**config.mk**
```make
export PLATFORM = ihp-sg13g2
export DESIGN_NAME = conv_result_writer
export DESIGN_NICKNAME = d
export VERILOG_FILES = /design/src/rtl/conv_result_writer.sv
export SDC_FILE = /design/constraint.sdc
export NUM_CORES = 1
export LEC_CHECK = 0
export BUFFER_PORTS_ARGS = -buffer_cell sg13g2_buf_2
export CORE_MARGIN = 35
export CORE_UTILIZATION = 52
export DETAILED_ROUTE_END_ITERATION = 7
export GPL_ROUTABILITY_DRIVEN = 0
export PLACE_DENSITY = 0.83
export REMOVE_ABC_BUFFERS = 1
export SLEW_MARGIN = 30
export SYNTH_ARGS = -nofsm -noshare
export SYNTH_HDL_FRONTEND = slang
export SYNTH_SLANG_ARGS = --single-unit
```
**constraint.sdc**
```tcl
create_clock -name clk -period 1.6 [get_ports clk]
set_input_delay 0.08 -clock clk [delete_from_list [all_inputs] [get_ports clk]]
set_output_delay 0.08 -clock clk [all_outputs]
set_load 0.01 [all_outputs]
```
**src/rtl/conv_result_writer.sv**
```systemverilog
// Output-side writer for the strided convolution stream: tags each window result
// with its linear output-map address, buffers it and writes it out over valid/ready.
module conv_result_writer #(
  parameter int FILTER_SIZE = 3,
  parameter int IMAGE_SIZE  = 8,
  parameter int STRIDE      = 1,
  parameter int DATA_WIDTH  = 16,
  parameter int FIFO_DEPTH  = 8,
  localparam int OUT_SIZE   = (IMAGE_SIZE - FILTER_SIZE) / STRIDE + 1,
  localparam int OUT_COUNT  = OUT_SIZE * OUT_SIZE,
  localparam int ADDR_W     = (OUT_COUNT > 1) ? $clog2(OUT_COUNT) : 1
) (
  input  logic                  clk,
  input  logic                  rst_n,
  input  logic                  clk_en,
  input  logic                  in_valid,
  input  logic [DATA_WIDTH-1:0] in_data,
  output logic                  stall,
  output logic                  mem_wr_en,
  input  logic                  mem_ready,
  output logic [ADDR_W-1:0]     mem_addr,
  output logic [DATA_WIDTH-1:0] mem_wr_data,
  output logic                  frame_done,
  output logic                  overflow,
  output logic                  busy
);
  localparam int PTR_W = $clog2(FIFO_DEPTH);
  localparam int CNT_W = $clog2(FIFO_DEPTH + 1);
  localparam logic [ADDR_W-1:0] LAST_ADDR = ADDR_W'(OUT_COUNT - 1);

  typedef struct packed {
    logic [ADDR_W-1:0]     addr;
    logic [DATA_WIDTH-1:0] data;
  } entry_t;

  entry_t            fifo_mem [FIFO_DEPTH];
  logic [PTR_W-1:0]  rd_ptr, wr_ptr;
  logic [CNT_W-1:0]  cnt;       // FIFO entries plus the output register
  logic [ADDR_W-1:0] wr_idx;
  entry_t            out_q;
  logic              out_vld;

  logic cap, pop, full, accept, load_out, fifo_nonempty, bypass, push, fifo_rd;

  always_comb begin
    cap           = clk_en & in_valid;
    pop           = out_vld & mem_ready;
    full          = (cnt == CNT_W'(FIFO_DEPTH));
    accept        = cap & (~full | pop);
    load_out      = ~out_vld | pop;
    fifo_nonempty = (cnt > CNT_W'(out_vld));
    bypass        = accept & load_out & ~fifo_nonempty;
    push          = accept & ~bypass;
    fifo_rd       = load_out & fifo_nonempty;
  end

  // Storage is capped at FIFO_DEPTH total, so the array never holds more than
  // FIFO_DEPTH-1 entries and a same-edge read and write never collide.
  always_ff @(posedge clk) begin
    if (push) fifo_mem[wr_ptr] <= '{addr: wr_idx, data: in_data};
  end

  always_ff @(posedge clk or negedge rst_n) begin
    if (!rst_n) begin
      rd_ptr     <= '0;
      wr_ptr     <= '0;
      cnt        <= '0;
      wr_idx     <= '0;
      out_q      <= '0;
      out_vld    <= 1'b0;
      frame_done <= 1'b0;
      overflow   <= 1'b0;
    end else begin
      // Address advances on every capture, dropped or not, to keep the map aligned
      if (cap) wr_idx <= (wr_idx == LAST_ADDR) ? '0 : wr_idx + ADDR_W'(1);
      if (cap & ~accept) overflow <= 1'b1;
      if (push)    wr_ptr <= wr_ptr + PTR_W'(1);
      if (fifo_rd) rd_ptr <= rd_ptr + PTR_W'(1);
      case ({accept, pop})
        2'b10:   cnt <= cnt + CNT_W'(1);
        2'b01:   cnt <= cnt - CNT_W'(1);
        default: ;
      endcase
      if (fifo_rd) begin
        out_q   <= fifo_mem[rd_ptr];
        out_vld <= 1'b1;
      end else if (bypass) begin
        out_q   <= '{addr: wr_idx, data: in_data};
        out_vld <= 1'b1;
      end else if (pop) begin
        out_vld <= 1'b0;
      end
      frame_done <= pop && (out_q.addr == LAST_ADDR);
    end
  end

  always_comb begin
    stall       = (cnt >= CNT_W'(FIFO_DEPTH - 2));
    mem_wr_en   = out_vld;
    mem_addr    = out_q.addr;
    mem_wr_data = out_q.data;
    busy        = fifo_nonempty | out_vld | (wr_idx != '0);
  end
endmodule

```
==> results of run 1 <==
==> metrics by stage <==
step	utilization [%]	hold slack (ns)	cell area, µm²
final	62.5	0.0449	22100
after global routing	62.5	0.0291	22100
after CTS	62.4	0.0210	22000
after detailed placement	58.2	0.275	20500
after global placement	58.2	0.276	20500
after floorplan	-	0.177	19100
==> worst max-delay path, cell delays in order, from the launching register on <==
cell and delay [ns]:
dfrbpq_1 0.24, nand2_2 0.07, buf_1 0.12, and3_1 0.19, nor4_2 0.32, buf_4 0.26, mux2_1 0.18
==> area by class of cell <==
cell class / instances / area [µm²] / share of cell area [%]
clock inverters: 1 / 5.44 / 0.0247
tie cells: 176 / 1280 / 5.79
inverters: 10 / 54.4 / 0.247
clock buffers: 34 / 1430 / 6.50
flip-flops and latches: 217 / 10600 / 48.2
multi-input cells: 392 / 7170 / 32.5
repair buffers: 160 / 1490 / 6.77
==> cell usage after synthesis (all sizes together) <==
cell type	count	area [µm²]
nand3	8	72.6
nor4	8	142
xnor2	13	189
a21o	22	279
buf	80	1070
inv	10	54.4
xor2	1	14.5
mux2	217	3950
a221oi	4	58.1
nand4	7	76.2
and3	19	241
o21ai	1	9.07
tiehi	1	7.26
nand2	9	72.6
a21oi	5	50.8
or3	1	12.7
mux4	44	1680
nor2b	2	25.4
nor3	11	107
nand3b	1	12.7
nor2	5	36.3
a22oi	5	54.2
dfrbpq	217	10600
or2	2	18.1
nand2b	2	18.1
and2	5	45.4
==> power by group through the flow <==
stage | registers (W) | logic, W | clock network, W
floorplan | 0.0117 | 0.00430 | 0
global placement | 0.0116 | 0.00572 | 0
detailed placement | 0.0117 | 0.00582 | 0
CTS | 0.0116 | 0.00587 | 0.00440
global route | 0.0118 | 0.00633 | 0.00459
finish | 0.0116 | 0.00586 | 0.00438
==> routing by layer <==
| layer | up-vias | track usage, % | routed length (µm) |
|---|---|---|---|
| Metal1 | 3166 | - | - |
| Metal2 | 2756 | 14.8 | 17300 |
| Metal3 | 95 | 9.93 | 13800 |
| Metal4 | 0 | 0.0372 | 560 |
| Metal5 | - | 0 | 0 |
==> how the worst min path moves through the flow <==
| stage | slack [ns] | cells after the start | from | endpoint |
|---|---|---|---|---|
| after floorplan | 0.18 | 0 | rst_n | cnt[0]$_DFFE_PN0P_ |
| after global placement | 0.28 | 1 | overflow$_DFFE_PN0P_ | overflow$_DFFE_PN0P_ |
| after detailed placement | 0.28 | 1 | mem_addr[2]$_DFFE_PN0P_ | frame_done$_DFF_PN0_ |
| after CTS | 0.02 | 3 | clk_en | wr_idx[0]$_DFFE_PN0P_ |
| after global routing | 0.03 | 3 | clk_en | wr_idx[0]$_DFFE_PN0P_ |
| final | 0.04 | 3 | clk_en | wr_idx[0]$_DFFE_PN0P_ |
==> cell families after synthesis <==
family / count (synthesis) / share of synthesized area (%)
buffers and inverters: 90 / 5.93
and+or+nand+nor: 80 / 4.65
AOI/OAI and AO/OA: 37 / 2.39
DFF: 217 / 56.2
other: 1 / 0.0384
xor gates and xnor gates: 14 / 1.07
muxes: 261 / 29.7
==> registers in the layout (all words and copies together), names as in the netlist <==
signal and cells:
fifo_mem 176, mem_wr_data 16, mem_addr 6, wr_idx 6, cnt 4, rd_ptr 3
wr_ptr 3, frame_done 1, mem_wr_en 1, overflow 1
==> cells in the final DEF, fill, tap and decap left out <==
master and count:
or2_1 1, buf_2 71, nand3b_1 1, or3_1 1, a21o_1 22, and3_1 19, nand2_1 7, mux4_1 44
nor3_2 1, buf_1 71, xor2_1 1, buf_16 29, and2_1 5, nand3_1 8, mux2_2 8, nor3_1 10
nor4_2 5, buf_4 10, a22oi_1 5, inv_1 11, dfrbpq_1 217, buf_8 13, nand2b_1 2, o21ai_1 1
nand4_1 7, nor2_1 5, mux2_1 209, tiehi 176, nand2_2 2, nor2b_2 2, a21oi_1 4, a221oi_1 4
nor4_1 3, or2_2 1, xnor2_1 13, a21oi_2 1
==> timing repair <==
| action | 4_1_cts | 5_1_grt |
|---|---|---|
| gates resized for setup | 0 | 4 |
| setup buffers | 2 | 4 |
| pin swaps | 2 | 2 |
| setup endpoints to repair | 34 | 55 |
==> summary by stage, run 1 <==
Worst setup path
The worst setup path is launched from a register. The endpoint identified for the worst register-to-register timing path is fifo_mem[3][4]$_DFFE_PP_. The critical path starts at mem_wr_en$_DFFE_PN0P_. The start of the worst register-to-register path is mem_wr_en$_DFFE_PN0P_.

The most critical setup path has its endpoint at fifo_mem[3][4]$_DFFE_PP_. The critical path class is reg -> reg. In this run the register-to-register setup slack is 0.09 ns. Data on the critical path arrives at its endpoint at 1.68 ns. The required time of the worst setup path is ~1.8 ns. The number of cells on the worst reg-to-reg path is 6. The capturing element type of the critical path is a register.

The maximum fanout along the worst path is 8.

Power and ir drop
The total leakage power is 1000 nW. The power share of the combinational group is 26.8%. For this design the ratio of total power to cell area is approximately 990 mW/mm².

Across the VDD grid, the largest voltage drop is 10200 µV. The internal portion of total power is 0.0172 W. The clock network fraction of total power is 20.1%. Sequential cells burn 53.1% of the power. After layout, the design draws a total of about 0.022 W. The total net switching power is 0.00462 W. The proportion of total power due to net switching is 21.2%.

Timing
The fmax is 664 MHz. The count of final max-slew check failures is 0. Counting I/O delays and the setup requirement, the final critical path takes 1.51 ns. The count of final setup violators is 0.

The number of max-fanout violations in the final report is 0. In the final timing run, aggregate negative setup slack is 0 ns. The count of endpoints failing hold in the final timing report is 0. The post-route worst setup slack is 0.0946 ns. Setup repair after global routing left no endpoint under its margin. The final worst clock skew is between 0.008 and 0.009 ns. Dividing the final minimum period by the clock period gives a little over nine tenths.

The transition at the pin with the smallest max-transition slack is 0.343 ns. Measured against its own limit, the worst slew margin works out to 86.3%.

Synthesis
For this run, the number of Yosys warnings is 1. The mean instance size in the synthesized netlist is roughly 27 µm². For this run, the register share of the synthesized area comes to between 50% and 60%.

The post-synthesis cell count is 700. Synthesis instantiated 35 different standard cells from the library. The total of flip-flops plus latches after synthesis is between 200 and 250.

Summing every instance area after synthesis gives between 0.015 and 0.02 mm².

Routing
For this run, the detailed router's first-pass iteration total came to 4. The detailed-route DRC error count is 0. After detailed routing, the number of vias per cell comes to 6.08. The routed via count is 6017. The number of nets with antenna violations after routing is 0.

The final layout contains routed wiring with a total length of between 30000 and 40000 µm. Dividing the detail-routed wire length by the instance count gives around 32 µm. The initial detailed-routing violation count is 250.

Final layout
From synthesis to final layout, the design area changed by 16.6%. Fill cells in the final layout number 1564. The repair_antennas step left the layout with diodes totalling 0. The number of nets in the final layout is around 1000. Excluding fillers, the count of instances in the completed layout stands at 990. The fraction of layout instances using a drive strength above 1 is between 10 and 15%.

Die
The floorplan has 49 rows. During tapcell insertion the tool placed 0 well taps. 48 I/O pins were placed.

The die is 261 µm wide. The area of the die is between 0.06 and 0.07 mm². The height of the chip is approximately 260 µm. The area of the core is 0.0353 mm². Once the floorplan was initialized, standard cells occupied 53.6% of the core.

Global route
The first global-routing pass estimated 48700 µm of wire. After global routing the overflow that remains totals 0. The number of global-route vias before repair is 6640. Global routing used 6.07% of the available tracks.

Entering global routing, the biggest net connects 9 pins. The initial antenna violation count is 0.

Clock tree
Buffers inserted to repair hold after CTS numbered 0. The H-tree depth is 2. Buffers inserted during clock tree synthesis total 33. The clock passes through at most 3 buffers. The clock-pin slew of the registers on the worst-case setup and hold paths is approximately 0.03 ns. The clock latency of the later-clocked register in the worst-skew pair is ~0.3 ns. The clock sink count is ~220. The clock tree from TritonCTS is built. The cell sitting at the root of the clock tree is a buf_8.

Place
The wire-length estimate of the detail-placed layout is 23300 µm. Including well taps, the total number of placed cells is 949. Before CTS, the worst setup slack after placement is -0.0605 ns. The count of input and output buffers is 47.

Flow run
The tool flagged a number of max-cap violations equal to 0.

Worst hold path
The type of the worst min-delay path is in -> reg.

Outcome
The run finished with clean final reports.
(Power assumes the default switching activity.)
==> run 2: changes to the inputs <==
--- a/config.mk
+++ b/config.mk
@@ -7,10 +7,10 @@
 export LEC_CHECK = 0
 export BUFFER_PORTS_ARGS = -buffer_cell sg13g2_buf_2
 export CORE_MARGIN = 35
-export CORE_UTILIZATION = 52
+export CORE_UTILIZATION = 50
 export DETAILED_ROUTE_END_ITERATION = 7
 export GPL_ROUTABILITY_DRIVEN = 0
-export PLACE_DENSITY = 0.83
+export PLACE_DENSITY_LB_ADDON = 0.25
 export REMOVE_ABC_BUFFERS = 1
 export SLEW_MARGIN = 30
 export SYNTH_ARGS = -nofsm -noshare
==> summary by stage, run 2 (same netlist as run 1, synthesis figures left out) <==
Outcome
The flow ran to the end, and the final reports show no timing, DRC or antenna violations.

Routing
The routed length on Metal4 is 380 µm. The mean routed wirelength per cell is 33.2 µm. The routed via count is 6129. The initial detailed-routing violation count is 303. The pre-antenna-repair detailed-routing pass consisted of 4 iterations. The average vias per placed instance is about 6.2.

The detailed-route DRC error count is 0. The final layout contains routed wiring with a total length of 33000 µm. The sum of routed wire segments on Metal2 is 18700 µm.

The number of nets with antenna violations after routing is 0. Summed over all nets, wire length on Metal3 after detailed routing comes to 14000 µm.

Die
In this run the vertical extent of the chip is 265 µm. The die is about 260 µm wide. The number of I/O pins is 48. The flow inserted 0 tap cells.

The core region is around 0.037 mm². The number of placement rows is 50. The effective utilization at floorplan is 51.5%. The die covers between 0.06 and 0.07 mm².

Power and ir drop
The total leakage power is approximately 1100 nW. The internal portion of the total power is between 0.015 and 0.02 W. Net switching is 21.4% of the power.

The analysis attributes to net switching a power of between 0.004 and 0.005 W. The total design power is 0.0219 W. Combinational logic burns 26.7% of the power. Across the VDD grid, the largest voltage drop is 10400 µV. The clock network fraction of total power is 20.0%. The sequential power share is 53.2%.

For this design the ratio of total power to cell area is 990 mW/mm².

Global route
The initial antenna violation count is 0. Entering global routing, the biggest net connects 9 pins. The first global-routing pass estimated 50500 µm of wire. For this run, the total global-route usage over all layers was measured as roughly 6.2%. The final global-route overflow total is 0. The number of global-route vias before repair is between 6000 and 7000.

Clock tree
The cell at the root of the clock tree is buf_8. The clock sink count is about 220. The H-tree depth is 2. The number of buffers created by CTS is 33. The clock tree from TritonCTS is built. The maximum number of buffers from clock root to sink is 3. The clock-pin slew of the registers on the worst-case setup and hold paths is 0.03 ns. The clock latency of the later-clocked register in the worst-skew pair is around 0.30 ns.

Timing
The share of the cycle needed by the critical path after routing is approximately 94%. Timing would allow up to 662 MHz. Setup repair after global routing left no endpoint under its margin. Final hold analysis gives a worst-case slack of about 0.12 ns.

The final worst clock skew is ~0.0071 ns. For the finished layout, the period the worst path requires is 1.51 ns. The count of final setup violators is 0.

The count of endpoints failing hold in the final timing report was 0. The tightest slew margin relative to the limit is around 87%. The transition at the pin with the smallest max-transition slack is between 0.3 and 0.4 ns. The number of max-fanout violations in the final report was 0. The count of final max-slew check failures was 0.

Final layout
The area growth from synthesis to layout is 16.9%. The most flop-heavy register is fifo_mem. The number of nets in the final layout is 1017. The total inserted antenna cells is 0. The fraction of layout instances using a drive strength above 1 is approximately 14%. The register with the most flip-flops in the layout has 176 of them. Leaving out fill and tap cells, the most frequent cell in the layout is dfrbpq_1. Leaving out fill and tap cells, the most frequent cells in the layout are 217 x dfrbpq_1, 209 x mux2_1, 176 x tiehi.

Worst setup path
The capturing element type of the critical path is a register. The slowest stage cell on the critical path is dfrbpq_1. The most common cell type on the critical path is buf_1.

The sum of buffers and inverters on the critical path is 3. The signal arrival time at the worst endpoint is 1.69 ns. The required time of the worst setup path is 1.78 ns. The largest single stage delay on the critical path is 0.25 ns. The family with the most delay on the worst path is simple AND/OR/NAND/NOR gates. The maximum fanout along the worst path is 7. Traced cell by cell, the critical path runs through nor2b_2 > buf_1 > nand3b_1 > buf_4 > nand4_1 > buf_1 > mux2_1. The critical path in this run is classified as reg -> reg. The worst setup path is launched from a register.

Worst hold path
The type of the worst min-delay path is in -> reg.

Flow run
Max-cap violations in this run came to 0.

Place
The count of input and output buffers is 47. The final HPWL from detailed placement is ~25000 µm.
[run 2: worst register-to-register path: stages (launching register included)]
cell	delay, ns
dfrbpq_1	0.25
nor2b_2	0.16
buf_1	0.13
nand3b_1	0.11
buf_4	0.12
nand4_1	0.23
buf_1	0.23
mux2_1	0.18
[run 2: what timing repair did]
action / 4_1_cts / 5_1_grt
endpoints found under the hold margin: 4 / 5
setup endpoints to repair: 57 / 114
hold buffers: 2 / 1
pin swaps: 4 / 3
setup buffers: 8 / 5
resized for setup: 1 / 2
[run 2: power by group through the flow]
stage,registers (W),clock network (W),logic (W)
floorplan,0.0117,0,0.00430
finish,0.0117,0.00439,0.00586
global placement,0.0117,0,0.00570
detailed placement,0.0117,0,0.00583
global route,0.0118,0.00462,0.00632
CTS,0.0117,0.00442,0.00589
[run 2: layout make-up]
| class | instances | area [µm²] |
|---|---|---|
| fill | 1702 | 14600 |
| multi-input combinational | 392 | 7170 |
| clock buffer | 34 | 1430 |
| tie | 176 | 1280 |
| clock inverter | 1 | 5.44 |
| sequential | 217 | 10600 |
| timing repair buffer | 166 | 1550 |
| inverter | 10 | 54.4 |
[run 2: metal layers]
metal	part of all wire [%]	GRT usage, %	vias up
Metal3	42	9.58	64
Metal5	0.0061	0	-
Metal1	-	-	3188
Metal4	1.2	0	2
Metal2	56	15.9	2875
[run 2: path summary, 6_finish.rpt]
| check | cells after the start | start | to | slack [ns] |
|---|---|---|---|---|
| max in group asynchronous | 4 | rst_n | rd_ptr[2]$_DFFE_PN0P_ | 0.68 |
| worst min-delay path | 4 | in_data[10] | mem_wr_data[10]$_DFFE_PN0P_ | 0.12 |
| min in group asynchronous | 2 | rst_n | mem_addr[4]$_DFFE_PN0P_ | 0.39 |
| worst min register to register | 1 | mem_addr[2]$_DFFE_PN0P_ | frame_done$_DFF_PN0_ | 0.28 |
| worst max-delay path | 7 | mem_wr_en$_DFFE_PN0P_ | fifo_mem[4][19]$_DFFE_PP_ | 0.09 |
| worst max register to register | 7 | mem_wr_en$_DFFE_PN0P_ | fifo_mem[4][19]$_DFFE_PP_ | 0.09 |
[run 2: stage by stage]
stage                     setup WS, ns  instances  util (%)  area, µm²  setup TNS (ns)
after floorplan                 -0.626        795         -      19100          -76.18
after global placement         0.00113        945      55.7      20500               0
after detailed placement       -0.0554        945      55.7      20500           -1.13
after CTS                      0.00202        990      60.0      22100               0
after global routing           0.00624        996      60.2      22100               0
final                           0.0891        996      60.2      22100               0
==> run 3: changes to the inputs <==
--- a/config.mk
+++ b/config.mk
@@ -6,7 +6,8 @@
 export NUM_CORES = 1
 export LEC_CHECK = 0
 export BUFFER_PORTS_ARGS = -buffer_cell sg13g2_buf_2
-export CORE_MARGIN = 35
+export CAP_MARGIN = 40
+export CORE_MARGIN = 22
 export CORE_UTILIZATION = 50
 export DETAILED_ROUTE_END_ITERATION = 7
 export GPL_ROUTABILITY_DRIVEN = 0
==> constraint.sdc (replaced) <==
create_clock -name clk -period 1.93 [get_ports clk]
set_input_delay 0.0965 -clock clk [delete_from_list [all_inputs] [get_ports clk]]
set_output_delay 0.0965 -clock clk [all_outputs]
set_load 0.01 [all_outputs]
==> summary by stage, run 3 (same netlist as run 1, synthesis figures left out) <==
Routing
The wire length on Metal3 is 14800 µm. The routed layout has 6057 vias. The average vias per placed instance is 6.21. For this block, the routed nets add up to 32800 µm of wire. The routed length on Metal4 is ~350 µm.

In this run the remaining antenna-violating nets after routing total 0. For this block, the initial DRC count from the detailed router was 233. The first detailed-routing pass ran for 4 iterations.

The detailed-route DRC error count is 0. Dividing the detail-routed wire length by the instance count gives 33.6 µm. For this block, wires on Metal2 add up to 17600 µm.

Clock tree
The clock tree from TritonCTS is built. The clock latency of the later-clocked register in the worst-skew pair is 0.30 ns. Clock tree synthesis found a total of between 200 and 250 sinks.

Once the clock tree was built, the setup fixing pass inserted 0 buffers. The number of buffers created by CTS is 33. In this run the clock root is driven by a buf_8. After clock tree synthesis, the clock-pin slew on the worst setup and hold paths is ~0.030 ns. CTS built an H-tree with a depth of 2. The number of gates resized after CTS is 0. In this run the deepest clock path goes through 3 buffers.

Flow run
The max-capacitance violation count is 0.

Place
The count of input and output buffers is 47. In this run the cell area measured after placement is around 0.02 mm². The final HPWL from detailed placement is 23900 µm. The worst setup slack before clock tree synthesis is 0.269 ns.

Final layout
0 antenna diodes ended up in the layout. Compared with the post-synthesis result, the final layout area differs by 15.4%. Cells with a size suffix above 1 make up about an eighth of the layout. The finished cells cover 0.0218 mm². In the layout the commonest cells are 217 x dfrbpq_1, 209 x mux2_1, 176 x tiehi.

The number of nets in the final layout is about 1000. Counting the fill cells in the layout gives 1777. For this run, the share of the core covered by cells in the final layout is 58.3%. The register with the most flip-flops in the layout has 176 of them. The most flop-heavy register is fifo_mem. The area of the multi-input gates is a little over 0.007 mm². The storage element area is 0.0106 mm². The library cell used most frequently in the layout, excluding fill and tap cells, is dfrbpq_1.

Timing
The share of the cycle needed by the critical path after routing is 88.6%. The count of final setup violators is 0. The final worst clock skew is 0.00762 ns. The count of endpoints failing hold in the final timing report is 0. The count of final max-slew check failures is 0. In the post-route analysis, the smallest setup slack over all paths is ~0.22 ns. Headroom to the max-slew limit came out at 82.0%.

For the pin with the worst max-slew slack, the measured transition is 0.451 ns. Subtracting the final worst setup slack from the clock period gives ~1.7 ns. Setup repair after global routing left no endpoint under its margin. The number of max-fanout violations in the final report was 0. The aggregate negative setup slack is 0 ns. Timing would allow up to 585 MHz.

Global route
The initial antenna violation count was 0. For this run the aggregate overflow at the end of global routing stands at 0. Entering global routing, the biggest net connects 9 pins. The first global-routing pass estimated 50100 µm of wire.

In the global route stage, overall resource usage came out at around 7.6%. The number of global-route vias before repair is ~6700.

Worst setup path
The worst setup path is launched from a register. The worst register-to-register path ends at mem_wr_data[11]$_DFFE_PN0P_. The worst reg2reg path depth is 8. For flop-to-flop paths, the worst setup slack is 0.22 ns.

STA classifies the critical path endpoint as a register. The critical path class is reg -> reg. The signal arrival time at the worst endpoint is approximately 1.9 ns. The worst register-to-register path begins at mem_wr_en$_DFFE_PN0P_. In this run the worst path has a maximum fanout of 8. Data on the critical path is required at its endpoint by 2.11 ns.

Die
The die covers roughly 0.057 mm². The tapcell count is 0. The number of placement rows is 51. The height of the chip is 239 µm.

For this configuration, the core starts out at a cell density of 50.5%. During I/O placement, the number of pins put on the boundary was 48. Measured along the x axis, the die boundary spans 239 µm. The area of the core is roughly 0.037 mm².

Power and ir drop
The maximum vdd drop is 8840 µV. In this run the power density over the cells is 828 mW/mm². The total leakage power is 1140 nW.

Outcome
The run finished with clean final reports.

Worst hold path
The worst hold path was traced through 3 stages. The worst hold path belongs to the class in -> reg. The hold path startpoint is mem_ready. The hold path endpoint is frame_done$_DFF_PN0_.
## run 3: worst max path at each step
stage	start	endpoint	slack, ns	cells past startpoint
final	mem_wr_en$_DFFE_PN0P_	mem_wr_data[11]$_DFFE_PN0P_	0.22	8
after CTS	mem_wr_en$_DFFE_PN0P_	mem_wr_data[11]$_DFFE_PN0P_	0.25	8
after detailed placement	mem_wr_en$_DFFE_PN0P_	mem_wr_data[11]$_DFFE_PN0P_	0.27	8
after global placement	mem_wr_en$_DFFE_PN0P_	mem_wr_data[0]$_DFFE_PN0P_	0.28	8
after floorplan	rd_ptr[0]$_DFFE_PN0P_	mem_addr[2]$_DFFE_PN0P_	-0.30	4
after global routing	mem_wr_en$_DFFE_PN0P_	mem_wr_data[11]$_DFFE_PN0P_	0.12	8
## run 3: per-stage QoR
step,total power (W),hold slack (ns),cells
after floorplan,0.0133,0.194,795
after global placement,0.0143,0.288,938
after detailed placement,0.0145,0.290,938
after CTS,0.0182,0.0237,975
after global routing,0.0188,0.0262,975
final,0.0181,0.0457,975
## run 3: worst max-delay path, stage by stage, from the launching register on
cell      delay (ns)
dfrbpq_1        0.24
buf_1           0.15
nand2b_1        0.10
buf_1           0.22
buf_1           0.26
buf_1           0.25
and3_1          0.18
a21o_1          0.08
mux2_1          0.09
## run 3: where the power goes
group | internal, W | total [W] | switching, W
Combinational | 0.00299 | 0.00475 | 0.00176
Clock | 0.00236 | 0.00365 | 0.00128
Sequential | 0.00885 | 0.00967 | 0.000827
Total | 0.0142 | 0.0181 | 0.00387
## run 3: final cells by class
cell class	instances	area share, %
clock inverters	1	0.0249
tie cells	176	5.85
repair buffers	145	5.82
inverters	10	0.249
multi-input cells	392	32.8
flip-flops and latches	217	48.7
clock buffers	34	6.56
## run 3: what timing repair did
item,CTS,global route
hold endpoints to repair,4,0
endpoints found under the setup margin,0,0
hold buffers,2,0
## run 3: per-layer routing
| metal | global-route usage (%) | part of all wire (%) | vias to the layer above |
|---|---|---|---|
| Metal2 | 18.8 | 54 | 2837 |
| Metal4 | 0 | 1.1 | 2 |
| Metal5 | 0 | 0.052 | - |
| Metal3 | 12.2 | 45 | 74 |
| Metal1 | - | - | 3144 |
